The PDK used here is IHP SG13G2 with a modified .lib file: the timing, capacitance and power values were changed, while the .lef, .gds and wire RC files are unchanged. All results below are for the modified .lib, and differ from what the original PDK gives.

--- src/rtl/response_serializer.sv ---
// Read-response serializer: captures {RESP_CMD, addr, value} and streams it
// word by word (MSW first) over a valid/ready handshake toward the byte TX.
module response_serializer #(
   parameter int                    WORD_WIDTH  = 8,
   parameter int                    VALUE_WORDS = 4,
   parameter logic [WORD_WIDTH-1:0] RESP_CMD    = 8'h72
) (
   input  logic                              clk,
   input  logic                              i_reset,
   input  logic                              i_r_valid,
   input  logic [WORD_WIDTH-1:0]             i_addr,
   input  logic [WORD_WIDTH*VALUE_WORDS-1:0] i_value,
   output logic [WORD_WIDTH-1:0]             o_tx_data,
   output logic                              o_tx_dv,
   input  logic                              i_tx_ready,
   output logic                              o_busy,
   output logic                              o_done,
   output logic                              o_overrun
);

   localparam int FRAME_WORDS = VALUE_WORDS + 2;
   localparam int FW          = FRAME_WORDS * WORD_WIDTH;
   localparam int CW          = $clog2(VALUE_WORDS + 3);
   localparam logic [CW-1:0] LOAD_COUNT = CW'(FRAME_WORDS);

   typedef enum logic {IDLE, SEND} state_t;

   state_t          state, state_nxt;
   logic [FW-1:0]   shreg;
   logic [CW-1:0]   count;
   logic            done_q;
   logic            overrun_q;
   logic            last_word;

   assign last_word = (count == CW'(1));

   // State register and datapath.
   // NOTE: sequential state uses non-blocking assignments so every register
   // samples pre-edge values, independent of statement order.
   always_ff @(posedge clk) begin
      if (i_reset) begin
         state     <= IDLE;
         shreg     <= '0;
         count     <= '0;
         done_q    <= 1'b0;
         overrun_q <= 1'b0;
      end else begin
         state     <= state_nxt;
         done_q    <= 1'b0;
         overrun_q <= 1'b0;
         case (state)
            IDLE: begin
               if (i_r_valid) begin
                  shreg <= {RESP_CMD, i_addr, i_value};
                  count <= LOAD_COUNT;
               end
            end
            SEND: begin
               overrun_q <= i_r_valid;
               if (i_tx_ready) begin
                  shreg <= {shreg[FW-WORD_WIDTH-1:0], {WORD_WIDTH{1'b0}}};
                  count <= count - CW'(1);
                  done_q <= last_word;
               end
            end
            default: ;
         endcase
      end
   end

   // Next-state logic.
   // NOTE: defaulting state_nxt before the case keeps this purely combinational
   // (no latch) even on paths that do not assign it.
   always_comb begin
      state_nxt = state;
      case (state)
         IDLE:    if (i_r_valid) state_nxt = SEND;
         SEND:    if (i_tx_ready && last_word) state_nxt = IDLE;
         default: state_nxt = IDLE;
      endcase
   end

   // Outputs depend only on registered state; i_tx_ready never reaches o_tx_dv.
   always_comb begin
      o_tx_dv   = (state == SEND);
      o_busy    = (state == SEND);
      o_tx_data = (state == SEND) ? shreg[FW-1 -: WORD_WIDTH] : '0;
      o_done    = done_q;
      o_overrun = overrun_q;
   end

endmodule

--- config.mk ---
export PLATFORM = ihp-sg13g2
export DESIGN_NAME = response_serializer
export DESIGN_NICKNAME = d
export VERILOG_FILES = /design/src/rtl/response_serializer.sv
export SDC_FILE = /design/constraint.sdc
export NUM_CORES = 1
export LEC_CHECK = 0
export BUFFER_PORTS_ARGS = -buffer_cell sg13g2_buf_2
export CORE_ASPECT_RATIO = 0.7
export CORE_MARGIN = 24
export CORE_UTILIZATION = 56
export DETAILED_ROUTE_END_ITERATION = 10
export LIB_FILES = /design/modified/sg13g2_stdcell_typ_1p20V_25C.lib
export PLACE_DENSITY = 0.86
export SETUP_SLACK_MARGIN = 0.15
export SKIP_LAST_GASP = 1
export SYNTH_ARGS = -nofsm -noshare
export SYNTH_HDL_FRONTEND = slang
export SYNTH_SLANG_ARGS = --single-unit
--- constraint.sdc ---
create_clock -name clk -period 0.95 [get_ports clk]
set_input_delay 0.095 -clock clk [delete_from_list [all_inputs] [get_ports clk]]
set_output_delay 0.095 -clock clk [all_outputs]
set_load 0.05 [all_outputs]
--- ihp-sg13g2_excerpts/config.mk ---
# From ihp-sg13g2/config.mk (excerpt)
# The design's config.mk overrides what is set with ?=.
export DONT_USE_CELLS += \
sg13g2_lgcp_1 \
sg13g2_sighold \
sg13g2_slgcp_1 \
sg13g2_dfrbp_2
export IO_PLACER_V ?= Metal2
export IO_PLACER_H ?= Metal3
export CORE_MARGIN ?= 17.5
export PLACE_DENSITY ?= 0.65
export MIN_ROUTING_LAYER    ?= Metal2
export MAX_ROUTING_LAYER    ?= Metal5
--- ihp-sg13g2_excerpts/tech.lef ---
# From ihp-sg13g2/lef/sg13g2_tech.lef (excerpt)
LAYER Metal2
  TYPE ROUTING ;
  DIRECTION VERTICAL ;
  PITCH 0.48 ;
  WIDTH 0.20 ;
END Metal2
LAYER Metal3
  TYPE ROUTING ;
  DIRECTION HORIZONTAL ;
  PITCH 0.42 ;
  WIDTH 0.20 ;
END Metal3
LAYER Metal4
  TYPE ROUTING ;
  DIRECTION VERTICAL ;
  PITCH 0.48 ;
  WIDTH 0.20 ;
END Metal4
LAYER Metal5
  TYPE ROUTING ;
  DIRECTION HORIZONTAL ;
  PITCH 0.42 ;
  WIDTH 0.20 ;
END Metal5
# From ihp-sg13g2/lef/sg13g2_stdcell.lef (excerpt)
SITE CoreSite
  CLASS CORE ;
  SIZE 0.48 BY 3.78 ;
END CoreSite
--- ihp-sg13g2_excerpts/setRC.tcl ---
# From ihp-sg13g2/setRC.tcl (excerpt)
# kohm/um and pF/um, for estimates until the routed wires are extracted.
set_layer_rc -layer Metal2 -resistance 2.53519E-03 -capacitance 1.69121E-04
set_layer_rc -layer Metal3 -resistance 1.54329E-03 -capacitance 1.82832E-04
set_layer_rc -layer Metal4 -resistance 6.31424E-04 -capacitance 1.66454E-04
set_layer_rc -layer Metal5 -resistance 6.84051E-04 -capacitance 8.57431E-05
set_wire_rc -signal -resistance 2.07259E-03 -capacitance 1.73072E-04
set_wire_rc -clock -resistance 2.48603E-03 -capacitance 1.44812E-04
--- ihp-sg13g2_excerpts/modified/cells.lib ---
/* Modified .lib (not the original IHP SG13G2 values) */
/* An excerpt, not the whole library; the values are the modified ones that the flow read. It holds,
   for a selection of cell families, the type with the most instances after synthesis (run 1). Some
   cells of the worst setup path after synthesis (run 1) are included. Delay tables are given for
   some arcs of that path, cut to the rows and columns near its slews and loads. The other tables
   are samples, cut to their first index points. Everything else is left out. */
/* /design/modified/sg13g2_stdcell_typ_1p20V_25C.lib (modified) */
library (sg13g2_stdcell_typ_1p20V_25C) {
  delay_model : table_lookup;
  capacitive_load_unit (1,pf);
  leakage_power_unit : "1pW";
  time_unit : "1ns";
  voltage_unit : "1V";
  nom_voltage : 1.2;
  power_lut_template (POWER_7x7ds1) {
    variable_1 : input_transition_time;
    variable_2 : total_output_net_capacitance;
  }
  lu_table_template (TIMING_DELAY_7x7ds1) {
    variable_1 : input_net_transition;
    variable_2 : total_output_net_capacitance;
  }
  power_lut_template (passive_POWER_7x1ds1) {
    variable_1 : input_transition_time;
  }
  cell (sg13g2_a21oi_1) {
    area : 9.072;
    cell_leakage_power : 257.573;
    pin (Y) {
      direction : "output";
      function : "!((A1*A2)+B1)";
      max_capacitance : 0.3;
      timing () {
        related_pin : "A1";
        timing_sense : negative_unate;
        timing_type : combinational;
        cell_rise (TIMING_DELAY_7x7ds1) {
          index_1 ("0.0186, 0.0966");
          index_2 ("0.001, 0.0234, 0.039");
          values ( \
            "0.0356518, 0.135814, 0.204239", \
            "0.0552123, 0.160483, 0.22923" \
          );
        }
      }
    }
    pin (A1) {
      direction : "input";
      capacitance : 0.00280295;
    }
    pin (A2) {
      direction : "input";
      capacitance : 0.00283603;
    }
    pin (B1) {
      direction : "input";
      capacitance : 0.00267681;
    }
  }
  cell (sg13g2_and2_1) {
    area : 9.072;
    cell_leakage_power : 302.742;
    pin (X) {
      direction : "output";
      function : "(A*B)";
      max_capacitance : 0.3;
      timing () {
        related_pin : "B";
        timing_sense : positive_unate;
        timing_type : combinational;
        cell_rise (TIMING_DELAY_7x7ds1) {
          index_1 ("0.0186, 0.0966");
          index_2 ("0.039, 0.0648");
          values ( \
            "0.197961, 0.275306", \
            "0.232265, 0.309641" \
          );
        }
      }
    }
    pin (A) {
      direction : "input";
      capacitance : 0.00205947;
    }
    pin (B) {
      direction : "input";
      capacitance : 0.00205426;
    }
  }
  cell (sg13g2_buf_1) {
    area : 7.2576;
    cell_leakage_power : 255.935;
    pin (X) {
      direction : "output";
      function : "A";
      max_capacitance : 0.3;
      timing () {
        related_pin : "A";
        timing_sense : positive_unate;
        timing_type : combinational;
        cell_rise (TIMING_DELAY_7x7ds1) {
          index_1 ("0.0186, 0.0966");
          index_2 ("0.001, 0.0234, 0.039");
          values ( \
            "0.0482099, 0.111856, 0.154124", \
            "0.0804851, 0.144751, 0.187089" \
          );
        }
      }
    }
    pin (A) {
      direction : "input";
      capacitance : 0.00224076;
    }
  }
  cell (sg13g2_buf_8) {
    area : 23.5872;
    pin (X) {
      direction : "output";
      function : "A";
      max_capacitance : 2.4;
      timing () {
        related_pin : "A";
        timing_sense : positive_unate;
        timing_type : combinational;
        cell_rise (TIMING_DELAY_7x7ds1) {
          index_1 ("0.174, 0.3294, 0.6408");
          index_2 ("0.001, 0.1872");
          values ( \
            "0.114728, 0.188428", \
            "0.149229, 0.227258", \
            "0.196797, 0.284097" \
          );
        }
      }
    }
    pin (A) {
      direction : "input";
      capacitance : 0.00848012;
    }
  }
  cell (sg13g2_dfrbpq_1) {
    area : 48.9888;
    cell_leakage_power : 653.46;
    pin (Q) {
      direction : "output";
      function : "IQ";
      max_capacitance : 0.3;
      timing () {
        related_pin : "CLK";
        timing_sense : non_unate;
        timing_type : rising_edge;
        cell_rise (TIMING_DELAY_7x7ds1) {
          index_1 ("0.0186, 0.0966");
          index_2 ("0.039, 0.0648");
          values ( \
            "0.222492, 0.282863", \
            "0.254633, 0.314703" \
          );
        }
      }
    }
    pin (CLK) {
      direction : "input";
      capacitance : 0.00221574;
      internal_power () {
        rise_power (passive_POWER_7x1ds1) {
          index_1 ("0.0186, 0.0966, 0.174");
          values ( \
            "0.00850604, 0.00820859, 0.00822891" \
          );
        }
      }
    }
    pin (D) {
      direction : "input";
      capacitance : 0.0011357;
    }
    pin (RESET_B) {
      direction : "input";
      capacitance : 0.00406933;
    }
    ff (IQ,IQN) {
      clear : "RESET_B'";
      clocked_on : "CLK";
      next_state : "D";
    }
  }
  cell (sg13g2_inv_1) {
    area : 5.4432;
    cell_leakage_power : 89.4645;
    pin (Y) {
      direction : "output";
      function : "!(A)";
      max_capacitance : 0.3;
      timing () {
        related_pin : "A";
        timing_sense : negative_unate;
        timing_type : combinational;
        cell_rise (TIMING_DELAY_7x7ds1) {
          index_1 ("0.0186, 0.0966");
          index_2 ("0.001, 0.0234");
          values ( \
            "0.0133671, 0.055183", \
            "0.0258917, 0.0827964" \
          );
        }
      }
    }
    pin (A) {
      direction : "input";
      capacitance : 0.00215059;
    }
  }
  cell (sg13g2_mux2_1) {
    area : 18.144;
    cell_leakage_power : 374.435;
    pin (X) {
      direction : "output";
      function : "(!S*A0)+(S*A1)";
      max_capacitance : 0.3;
      timing () {
        related_pin : "A0";
        timing_sense : positive_unate;
        timing_type : combinational;
        cell_rise (TIMING_DELAY_7x7ds1) {
          index_1 ("0.0186, 0.0966, 0.174");
          index_2 ("0.001, 0.0234");
          values ( \
            "0.0505456, 0.0957274", \
            "0.0732667, 0.118661", \
            "0.0887282, 0.134694" \
          );
        }
      }
      internal_power () {
        related_pin : "S";
        rise_power (POWER_7x7ds1) {
          index_1 ("0.0186, 0.0966");
          index_2 ("0.001, 0.0234");
          values ( \
            "0.00571837, 0.00595814", \
            "0.00566082, 0.00588844" \
          );
        }
      }
    }
    pin (A0) {
      direction : "input";
      capacitance : 0.00269713;
    }
    pin (A1) {
      direction : "input";
      capacitance : 0.00279807;
    }
    pin (S) {
      direction : "input";
      capacitance : 0.0048988;
    }
  }
  cell (sg13g2_nand3b_1) {
    area : 12.7008;
    cell_leakage_power : 176.226;
    pin (Y) {
      direction : "output";
      function : "!(!A_N*B*C)";
      max_capacitance : 0.3;
      timing () {
        related_pin : "A_N";
        timing_sense : positive_unate;
        timing_type : combinational;
        cell_rise (TIMING_DELAY_7x7ds1) {
          index_1 ("0.0186, 0.0966");
          index_2 ("0.001, 0.0234, 0.039");
          values ( \
            "0.0395337, 0.08604, 0.117239", \
            "0.0636098, 0.110572, 0.141876" \
          );
        }
      }
    }
    pin (A_N) {
      direction : "input";
      capacitance : 0.00224479;
    }
    pin (B) {
      direction : "input";
      capacitance : 0.00300282;
    }
    pin (C) {
      direction : "input";
      capacitance : 0.00301974;
    }
  }
  cell (sg13g2_nor2b_1) {
    area : 9.072;
    cell_leakage_power : 216.228;
    pin (Y) {
      direction : "output";
      function : "!(A+!B_N)";
      max_capacitance : 0.3;
      timing () {
        related_pin : "A";
        timing_sense : negative_unate;
        timing_type : combinational;
        cell_rise (TIMING_DELAY_7x7ds1) {
          index_1 ("0.0186, 0.0966, 0.174");
          index_2 ("0.001, 0.0234");
          values ( \
            "0.02084, 0.0991719", \
            "0.0343699, 0.119982", \
            "0.0416636, 0.139713" \
          );
        }
      }
      internal_power () {
        related_pin : "B_N";
        rise_power (POWER_7x7ds1) {
          index_1 ("0.0186, 0.0966");
          index_2 ("0.001, 0.0234");
          values ( \
            "0.00392926, 0.00407988", \
            "0.00383953, 0.00403233" \
          );
        }
      }
    }
    pin (A) {
      direction : "input";
      capacitance : 0.00242649;
    }
    pin (B_N) {
      direction : "input";
      capacitance : 0.00188072;
    }
  }
  cell (sg13g2_o21ai_1) {
    area : 9.072;
    cell_leakage_power : 165.898;
    pin (Y) {
      direction : "output";
      function : "!((A1+A2)*B1)";
      max_capacitance : 0.3;
      timing () {
        related_pin : "A1";
        timing_sense : negative_unate;
        timing_type : combinational;
        cell_rise (TIMING_DELAY_7x7ds1) {
          index_1 ("0.0186, 0.0966, 0.174");
          index_2 ("0.001, 0.0234, 0.039");
          values ( \
            "0.0661731, 0.221391, 0.327674", \
            "0.0943948, 0.253472, 0.360035", \
            "0.112745, 0.280927, 0.387881" \
          );
        }
      }
    }
    pin (A1) {
      direction : "input";
      capacitance : 0.00259609;
    }
    pin (A2) {
      direction : "input";
      capacitance : 0.00257226;
    }
    pin (B1) {
      direction : "input";
      capacitance : 0.00247142;
    }
  }
  cell (sg13g2_tiehi) {
    area : 7.2576;
    cell_leakage_power : 116.713;
    pin (L_HI) {
      direction : "output";
      function : "1";
    }
  }
}
# results with the modified .lib
* Word-level counts from Yosys, hierarchy flattened
Cells that the tools add are included.
** Storage, ports and cells
- Flip-flop bits (word level) :: 54
- Bits of input ports :: 44
- Output and inout port bits :: 12
- Logic and storage cells :: 25
** Operators by class
- Add/subtract/negate cells :: 1
- Equal/unequal tests :: 3
- Mux-type cells :: 10
- Bitwise gates (word level) :: 2
- Reductions and logical operators :: 4
** Operators with widths (count)
- 48-bit 2-to-1 mux :: 2
- 48-bit case mux with 2 select lines :: 1
- 8-bit 2-to-1 mux :: 1
- 3-bit 2-to-1 mux :: 2
- 3-bit case mux with 2 select lines :: 1
- 2-bit inequality test, second input constant :: 2
- 3-bit by 1-bit == test with 1-bit output, second input constant :: 1
- 3-bit OR reduction :: 1
- 3-bit by 1-bit subtractor with 3-bit output, second input constant :: 1
- 1-bit 2-to-1 mux :: 2
- 1-bit inverter :: 2
- 1-bit case mux with 2 select lines :: 1
- 2-bit AND reduction :: 1
- 2-bit OR reduction :: 1
- 1-bit logical AND :: 1

* Longest topological paths before layout
Gate-level depths: netlist (run 1).
- Depth after elaboration :: 4
- Gate-level depth with buffers :: 7
- Depth with buffers taken out :: 3

* Worst setup path before layout (run 1)
Ideal clock, no wire load.
- Path kind :: reg2out
- Start point :: register state (netlist: o_busy)
- End point :: output o_tx_data[0]
- Arrival :: 0.782 ns
- Required time :: 0.855 ns
- Setup slack :: 0.073 ns
- Cell stages (with the launch flop) :: 4
- Path buffers :: 2
- Cells stage by stage :: dfrbpq_1 > buf_8 > buf_1 > and2_1
** Between the ends
- Cells in the longest elaborated chain, start to end :: 1
** Ends and longest elaborated chain
- from (decl) :: RTL line 28 : state_t state, state_nxt;
- from (signal assigned) :: RTL line 48 : state <= state_nxt;
- 8-bit 2-to-1 mux :: RTL line 87 : o_tx_data = (state == SEND) ? shreg[FW-1 -: WORD_WIDTH] : '0;
- to (decl) :: RTL line 13 : output logic [WORD_WIDTH-1:0] o_tx_data,
No other way between the ends.

* Final worst setup path (run 1)
- Start point :: register state (netlist: o_busy)
- End point :: output o_tx_data[3]
The elaborated chain is that of the path after synthesis.

* The excerpt's cells in the synthesized netlist (run 1)
** Instances and area
- dfrbpq_1 :: count 54, area 2645.4 um^2
- mux2_1 :: count 34, area 616.9 um^2
- nor2b_1 :: count 34, area 308.4 um^2
- a21oi_1 :: count 14, area 127.0 um^2
- nand3b_1 :: count 12, area 152.4 um^2
- and2_1 :: count 9, area 81.6 um^2
- buf_1 :: count 9, area 65.3 um^2
- inv_1 :: count 3, area 16.3 um^2
- buf_8 :: count 2, area 47.2 um^2
- o21ai_1 :: count 1, area 9.1 um^2
- tiehi :: count 1, area 7.3 um^2
- other types (12) :: count 111, area 1117.7 um^2
- all cells :: count 284, area 5194.6 um^2

* Worst setup path after synthesis (run 1), arc by arc
Ideal clock, no wire load.
** Start of the path
- Path kind :: reg2out
- Launch clock arrival :: 0.0000 ns
** Arcs
- dfrbpq_1 :: timing arc CLK->Q, edge in and out rise->rise, slew at the input 0.0000 ns, fanout 3, load 0.0609 pF, cell delay 0.2661 ns, output arrival 0.2661 ns
- buf_8 :: timing arc A->X, edge in and out rise->rise, slew at the input 0.2128 ns, fanout 10, load 0.0353 pF, cell delay 0.1371 ns, output arrival 0.4032 ns
- buf_1 :: timing arc A->X, edge in and out rise->rise, slew at the input 0.0383 ns, fanout 10, load 0.0215 pF, cell delay 0.1147 ns, output arrival 0.5179 ns
- and2_1 :: timing arc B->X, edge in and out rise->rise, slew at the input 0.0932 ns, fanout 1, load 0.0500 pF, cell delay 0.2638 ns, output arrival 0.7817 ns
** End of the path
- Arrival :: 0.7817 ns
- Required time :: 0.8550 ns
- Setup slack :: 0.0733 ns

# results with the modified .lib
==> results.py, run 1 <==
metrics = {
    "outcome": {
        "outcome": "complete, no violations",
    },
    "final_layout": {
        "drive_above_1_share_pct": 28.1,
        "diodes": 0,
        "finalNonFillerCells": 427,
        "mostFrequentLayoutCell": "buf_2",
        "nets": 471,
        "area_growth_pct": 26.5,
        "layout_common_cells": "buf_2 (64), tiehi (54), dfrbpq_1 (53)",
        "num-fill-cells": 387,
    },
    "floorplanning": {
        "core-area_mm2": 0.00867,
        "start_util_pct": 59.9,
        "die_x_um": 163,
        "ioPinCount": 56,
        "rows": 20,
        "die_y_um": 129,
        "nWellTaps": 0,
        "dieArea_mm2": 0.0210,
    },
    "global_routing": {
        "grt_overflow": 0,
        "grt_max_degree": 9,
        "grt_pass1_vias": 2463,
        "grt_util_all_layers_pct": 6.64,
        "grt_pass1_wl_mm": 15.4,
        "antenna_found_initial": 0,
    },
    "critical_path": {
        "crit_start": "o_busy",
        "reg2reg_setup_slack_ns": 0.16,
        "endpoint_kind": "output pin",
        "worstPathRequired_ns": 0.85,
        "arrival_ns": 0.70,
        "rr_endpoint": "shreg[8]",
        "r2r_start": "o_busy",
        "start_kind": "register",
        "reg2regPathDepth": 6,
        "cp_max_fo": 7,
        "critPathKind": "register to output pin",
    },
    "logic_synthesis": {
        "syn_inst": 284,
        "synth_xor_area_share_pct": 0,
        "synth_sequential_area_ratio_pct": 50.9,
        "yosys_warnings": 1,
        "synthSimpleGateAreaFrac_pct": 27.7,
        "synth_mux_area_share_pct": 11.9,
        "syn_avg_cell_area_um2": 18.3,
        "synth_compound_area_share_pct": 2.90,
        "synth_top_cell_area_share_pct": 50.9,
        "synthTopCellsByArea": "dfrbpq_1 (51%), mux2_1 (12%), nor2b_1 (5.9%), nor3_1 (5.1%), nor2_1 (4.6%)",
        "synth.cell_area_mm2": 0.00519,
        "synth_cell_type_count": 23,
        "synth_comb_area_leader": "simple AND/OR/NAND/NOR gates",
        "yosysTopAreaCell": "dfrbpq_1",
        "ys_seq_elements": 54,
    },
    "clock_network": {
        "path_clk_slew_ns": 0.04,
        "clk_latency_ns": 0.22,
        "cts_buffers": 9,
        "htree_levels": 3,
        "cts_tree": "built",
        "cts_num_sinks": 54,
        "clock_path_buffers": 2,
        "cts_root_buf": "buf_4",
    },
    "sta": {
        "rsz0062_at_grt": "yes",
        "drv_fanout": 0,
        "skew_ns": 0.00486,
        "setup_viol": 0,
        "fin_crit_ns": 0.793,
        "slew_headroom_pct": 94.1,
        "clock.fmax_mhz": 1260,
        "post-route-period-util_pct": 83.5,
        "timing_hold_violations_final": 0,
        "setup-tns-final_ns": 0,
        "slew_violations": 0,
        "tightest_slew_ns": 0.148,
    },
    "detailed_routing": {
        "first_pass_iters": 4,
        "wl_mm": 9.78,
        "metal3WireLength_mm": 4.10,
        "via_count": 2221,
        "drt_iter0_markers": 102,
        "wl_metal2_mm": 5.59,
        "avgViaCountPerCell": 5.20,
        "metal4WireLength_um": 91,
        "drcViolationCount": 0,
        "wl_per_cell_um": 22.9,
        "final_antenna_net_count": 0,
    },
    "placed_design": {
        "dp.cells": 405,
        "dp_hpwl_mm": 7.76,
        "gp_congestion": 0.543,
        "port_buffers": 55,
    },
    "hold_path": {
        "hold_end": "shreg[7]",
        "min_from": "i_value[7]",
        "holdCritPathClass": "input pin to register",
        "whs_path_depth": 3,
    },
    "job": {
        "drv_cap": 0,
    },
    "power": {
        "power_density_mw_per_mm2": 575,
        "ir_drop_v": 0.00624,
        "power.leakage_nw": 334,
    },
}
==> cell usage after synthesis (all sizes together) <==
master	instances
dfrbpq	54
nor2	43
nor3	39
mux2	34
nor2b	34
buf	24
a21oi	14
nand2	13
nand3b	12
and2	9
inv	3
a221oi	1
and3	1
nor4	1
o21ai	1
tiehi	1
==> logic make-up (layout without fill, tap and decap cells) <==
group | count (synthesis) | after routing
simple gates | 152 | 152
flops | 54 | 54
mux | 34 | 34
buf+inv | 27 | 117
compound gates | 16 | 16
other cells | 1 | 54
==> per-layer routing <==
| layer | GRT usage (%) | share of wire, % | vias up |
|---|---|---|---|
| Metal2 | 17.1 | 57 | 970 |
| Metal3 | 10.3 | 42 | 24 |
| Metal5 | 0 | 0 | - |
| Metal4 | 0 | 0.93 | 0 |
| Metal1 | - | - | 1227 |
==> timing repair <==
| action | in CTS | in global routing |
|---|---|---|
| hold buffers | 5 | 3 |
| gates resized for setup | 25 | 16 |
| pin swaps | 6 | 0 |
| endpoints found under the hold margin | 5 | 3 |
| endpoints found under the setup margin | 10 | 52 |
| setup buffers | 3 | 0 |
==> metrics by stage <==
step	setup slack [ns]	hold WS, ns	cell area, um^2	util, %	total power, mW
2_1_floorplan	0.161	0.152	5600	-	2.99
3_3_place_gp	0.190	0.212	6070	70.0	3.11
3_5_place_dp	0.158	0.217	6070	70.0	3.13
4_1_cts	0.128	0.00320	6480	74.7	3.78
5_1_grt	0.0978	0.00136	6570	75.8	3.97
6_report	0.157	0.0210	6570	75.8	3.78
==> worst max-delay path by stage <==
stage                   end  slack [ns]  cells after the start
2_1_floorplan     shreg[13]        0.16                      7
3_3_place_gp      shreg[21]        0.19                      5
3_5_place_dp      shreg[21]        0.16                      5
4_1_cts            shreg[8]        0.13                      6
5_1_grt        o_tx_data[3]         0.1                      3
6_report       o_tx_data[3]        0.16                      3
==> critical path, stage by stage (launching register included) <==
cell and delay [ns]:
dfrbpq_2 0.19, buf_8 0.09, and2_2 0.12, buf_8 0.09
==> layout make-up <==
cell class / count / area [um^2] / area share (%)
Sequential cell: 54 / 2650 / 40.3
Tie cell: 54 / 392 / 5.96
Clock buffer: 11 / 145 / 2.21
Inverter: 3 / 16.3 / 0.248
Timing Repair Buffer: 103 / 1140 / 17.4
Multi-Input combinational cell: 202 / 2230 / 33.9
==> report_power, final <==
group / total [mW] / switching (mW) / internal [mW]
Sequential: 2.59 / 0.0659 / 2.52
Clock: 0.623 / 0.411 / 0.212
Combinational: 0.569 / 0.301 / 0.268
==> flip-flops by register name (all words and copies together), names as in the netlist <==
| signal | flops |
|---|---|
| shreg | 48 |
| count | 3 |
| o_busy | 1 |
| o_done | 1 |
| o_overrun | 1 |
No activity file was read; power rests on OpenSTA's default activity.
==> run 2: changes to the inputs <==
Clock period 0.95 ns to 0.8 ns, I/O delays scaled along.
# results with the modified .lib
==> run 2 against run 1 <==
Net effect:
- the run now ends with setup timing unresolved
- critical endpoint is now count[1]
- first-iteration DRC count up 27%
- final area up 11%
- register-to-register slack worse by 0.19 ns
- worst setup slack worse by 0.19 ns
- sequential share of layout area down 4.1 points
==> results.py, run 2 (synthesis gave the netlist of run 1 again) <==
metrics = {
    "outcome": {
        "outcome": "complete, but fails checks",
        "violations": "setup timing",
    },
    "placed_design": {
        "dpl_cell_area_mm2": 0.00611,
        "dp_hpwl_mm": 7.72,
        "port_buffers": 55,
        "gp_congestion": 0.510,
        "dp.cells": 406,
    },
    "critical_path": {
        "crit_start": "o_busy",
        "slowest_stage": "dfrbpq_2",
        "cp_max_fo": 5,
        "arrival_ns": 0.96,
        "start_kind": "register",
        "critPathKind": "register to register",
        "r2r_start": "o_busy",
        "endpoint_kind": "register",
        "worstPathRequired_ns": 0.92,
        "cpPeakStageDelay_ns": 0.19,
        "cp_common_cell": "buf_2",
        "reg2reg_setup_slack_ns": -0.04,
        "crit_chain": "buf_2 -> buf_8 -> and2_2 -> buf_2 -> a21oi_2 -> a21oi_1",
    },
    "clock_network": {
        "path_clk_slew_ns": 0.05,
        "htree_levels": 3,
        "clock_path_buffers": 2,
        "cts_num_sinks": 54,
        "cts_tree": "built",
        "clk_latency_ns": 0.23,
        "cts_buffers": 9,
        "cts_root_buf": "buf_4",
    },
    "power": {
        "power_frac_comb_pct": 18.7,
        "power_switching_share_pct": 22.6,
        "power_mw": 4.78,
        "clkPwrFrac_pct": 16.8,
        "p_seq_share_pct": 64.5,
        "power.leakage_nw": 309,
        "ir_drop_v": 0.00788,
        "intPower_mw": 3.69,
        "p_sw_mw": 1.08,
        "power_density_mw_per_mm2": 653,
    },
    "final_layout": {
        "layout_common_cells": "tiehi (54), dfrbpq_1 (53), buf_2 (52), mux2_1 (33), nor2b_1 (32)",
        "nets": 481,
        "largest_register_ffs": 48,
        "final_cell_area_mm2": 0.00731,
        "finalNonFillerCells": 442,
        "diodes": 0,
        "top_register": "shreg",
        "mostFrequentLayoutCell": "tiehi",
        "utilization_pct": 84.3,
        "drive_above_1_share_pct": 35.1,
        "top_regs": "shreg (48), count (3)",
        "area_growth_pct": 40.8,
    },
    "sta": {
        "setup_viol": 9,
        "setup_slack_ns": -0.0360,
        "fin_crit_ns": 0.836,
        "slew_violations": 0,
        "clock.fmax_mhz": 1200,
        "post-route-period-util_pct": 104,
        "tightest_slew_ns": 0.191,
        "setup-tns-final_ns": -0.103,
        "timing_hold_violations_final": 0,
        "rsz0062_at_grt": "yes",
        "drv_fanout": 0,
        "slew_headroom_pct": 92.4,
        "skew_ns": 0.00766,
    },
    "detailed_routing": {
        "wl_per_cell_um": 27.2,
        "final_antenna_net_count": 0,
        "drcViolationCount": 0,
        "avgViaCountPerCell": 5.60,
        "first_pass_iters": 4,
        "drt_iter0_markers": 130,
        "via_count": 2474,
        "wl_mm": 12.0,
    },
    "hold_path": {
        "holdCritPathClass": "input pin to register",
        "min_from": "i_value[8]",
    },
    "job": {
        "drv_cap": 0,
    },
    "floorplanning": {
        "rows": 20,
        "ioPinCount": 56,
        "dieArea_mm2": 0.0210,
        "die_y_um": 129,
        "nWellTaps": 0,
        "start_util_pct": 59.9,
        "core-area_mm2": 0.00867,
        "die_x_um": 163,
    },
    "global_routing": {
        "grt_pass1_vias": 2550,
        "antenna_found_initial": 0,
        "grt_overflow": 0,
        "grt_util_all_layers_pct": 7.47,
        "grt_max_degree": 9,
        "grt_pass1_wl_mm": 17.2,
    },
}
-- run 2: metrics by stage --
stage	hold slack, ns	worst slack (ns)
3_5_place_dp	0.213	0.0483
4_1_cts	0.0371	0.0254
6_report	0.0484	-0.0360
5_1_grt	0.0294	-0.0745
3_3_place_gp	0.211	0.0835
2_1_floorplan	0.137	0.0106
-- run 2: what timing repair did --
action,4_1_cts,5_1_grt
cloned,0,0
hold endpoints to repair,10,0
setup buffers,10,1
setup endpoints to repair,57,65
resized for setup,79,28
pin swaps,5,5
hold buffers,9,0
-- run 2: worst paths after layout --
check	endpoint	cells after the start
max	count[1]	6
min reg2reg	shreg[45]	2
min	shreg[8]	4
max reg2reg	count[1]	6
-- run 2: layout make-up --
cell class / count / area [um^2]
clock buffer: 11 / 145
clock inverter: 5 / 27.2
fill: 277 / 1360
inverter: 3 / 16.3
multi-input combinational: 202 / 2370
sequential: 54 / 2650
tie: 54 / 392
timing repair buffer: 113 / 1710
-- run 2: critical path: cells and delay by family, from the launching register on --
family	cells	cell delay, ns
buffers and inverters	3	0.28
flip-flops	1	0.19
AND/OR/NAND/NOR	1	0.14
AO/OA/AOI/OAI	2	0.11
-- run 2: per-layer routing --
layer	up-vias	routed length [um]	GRT usage, %
Metal5	-	0	0
Metal4	0	334	0.289
Metal3	54	4850	10.9
Metal2	1172	6820	19.9
Metal1	1248	-	-
-- run 2: power groups by stage --
stage          sequential (mW)  combinational [mW]  clock (mW)
3_3_place_gp              3.10               0.593           0
3_5_place_dp              3.11               0.618           0
4_1_cts                   3.07               0.788       0.809
6_report                  3.08               0.892       0.801
2_1_floorplan             3.08               0.478           0
5_1_grt                   3.09               0.964       0.926
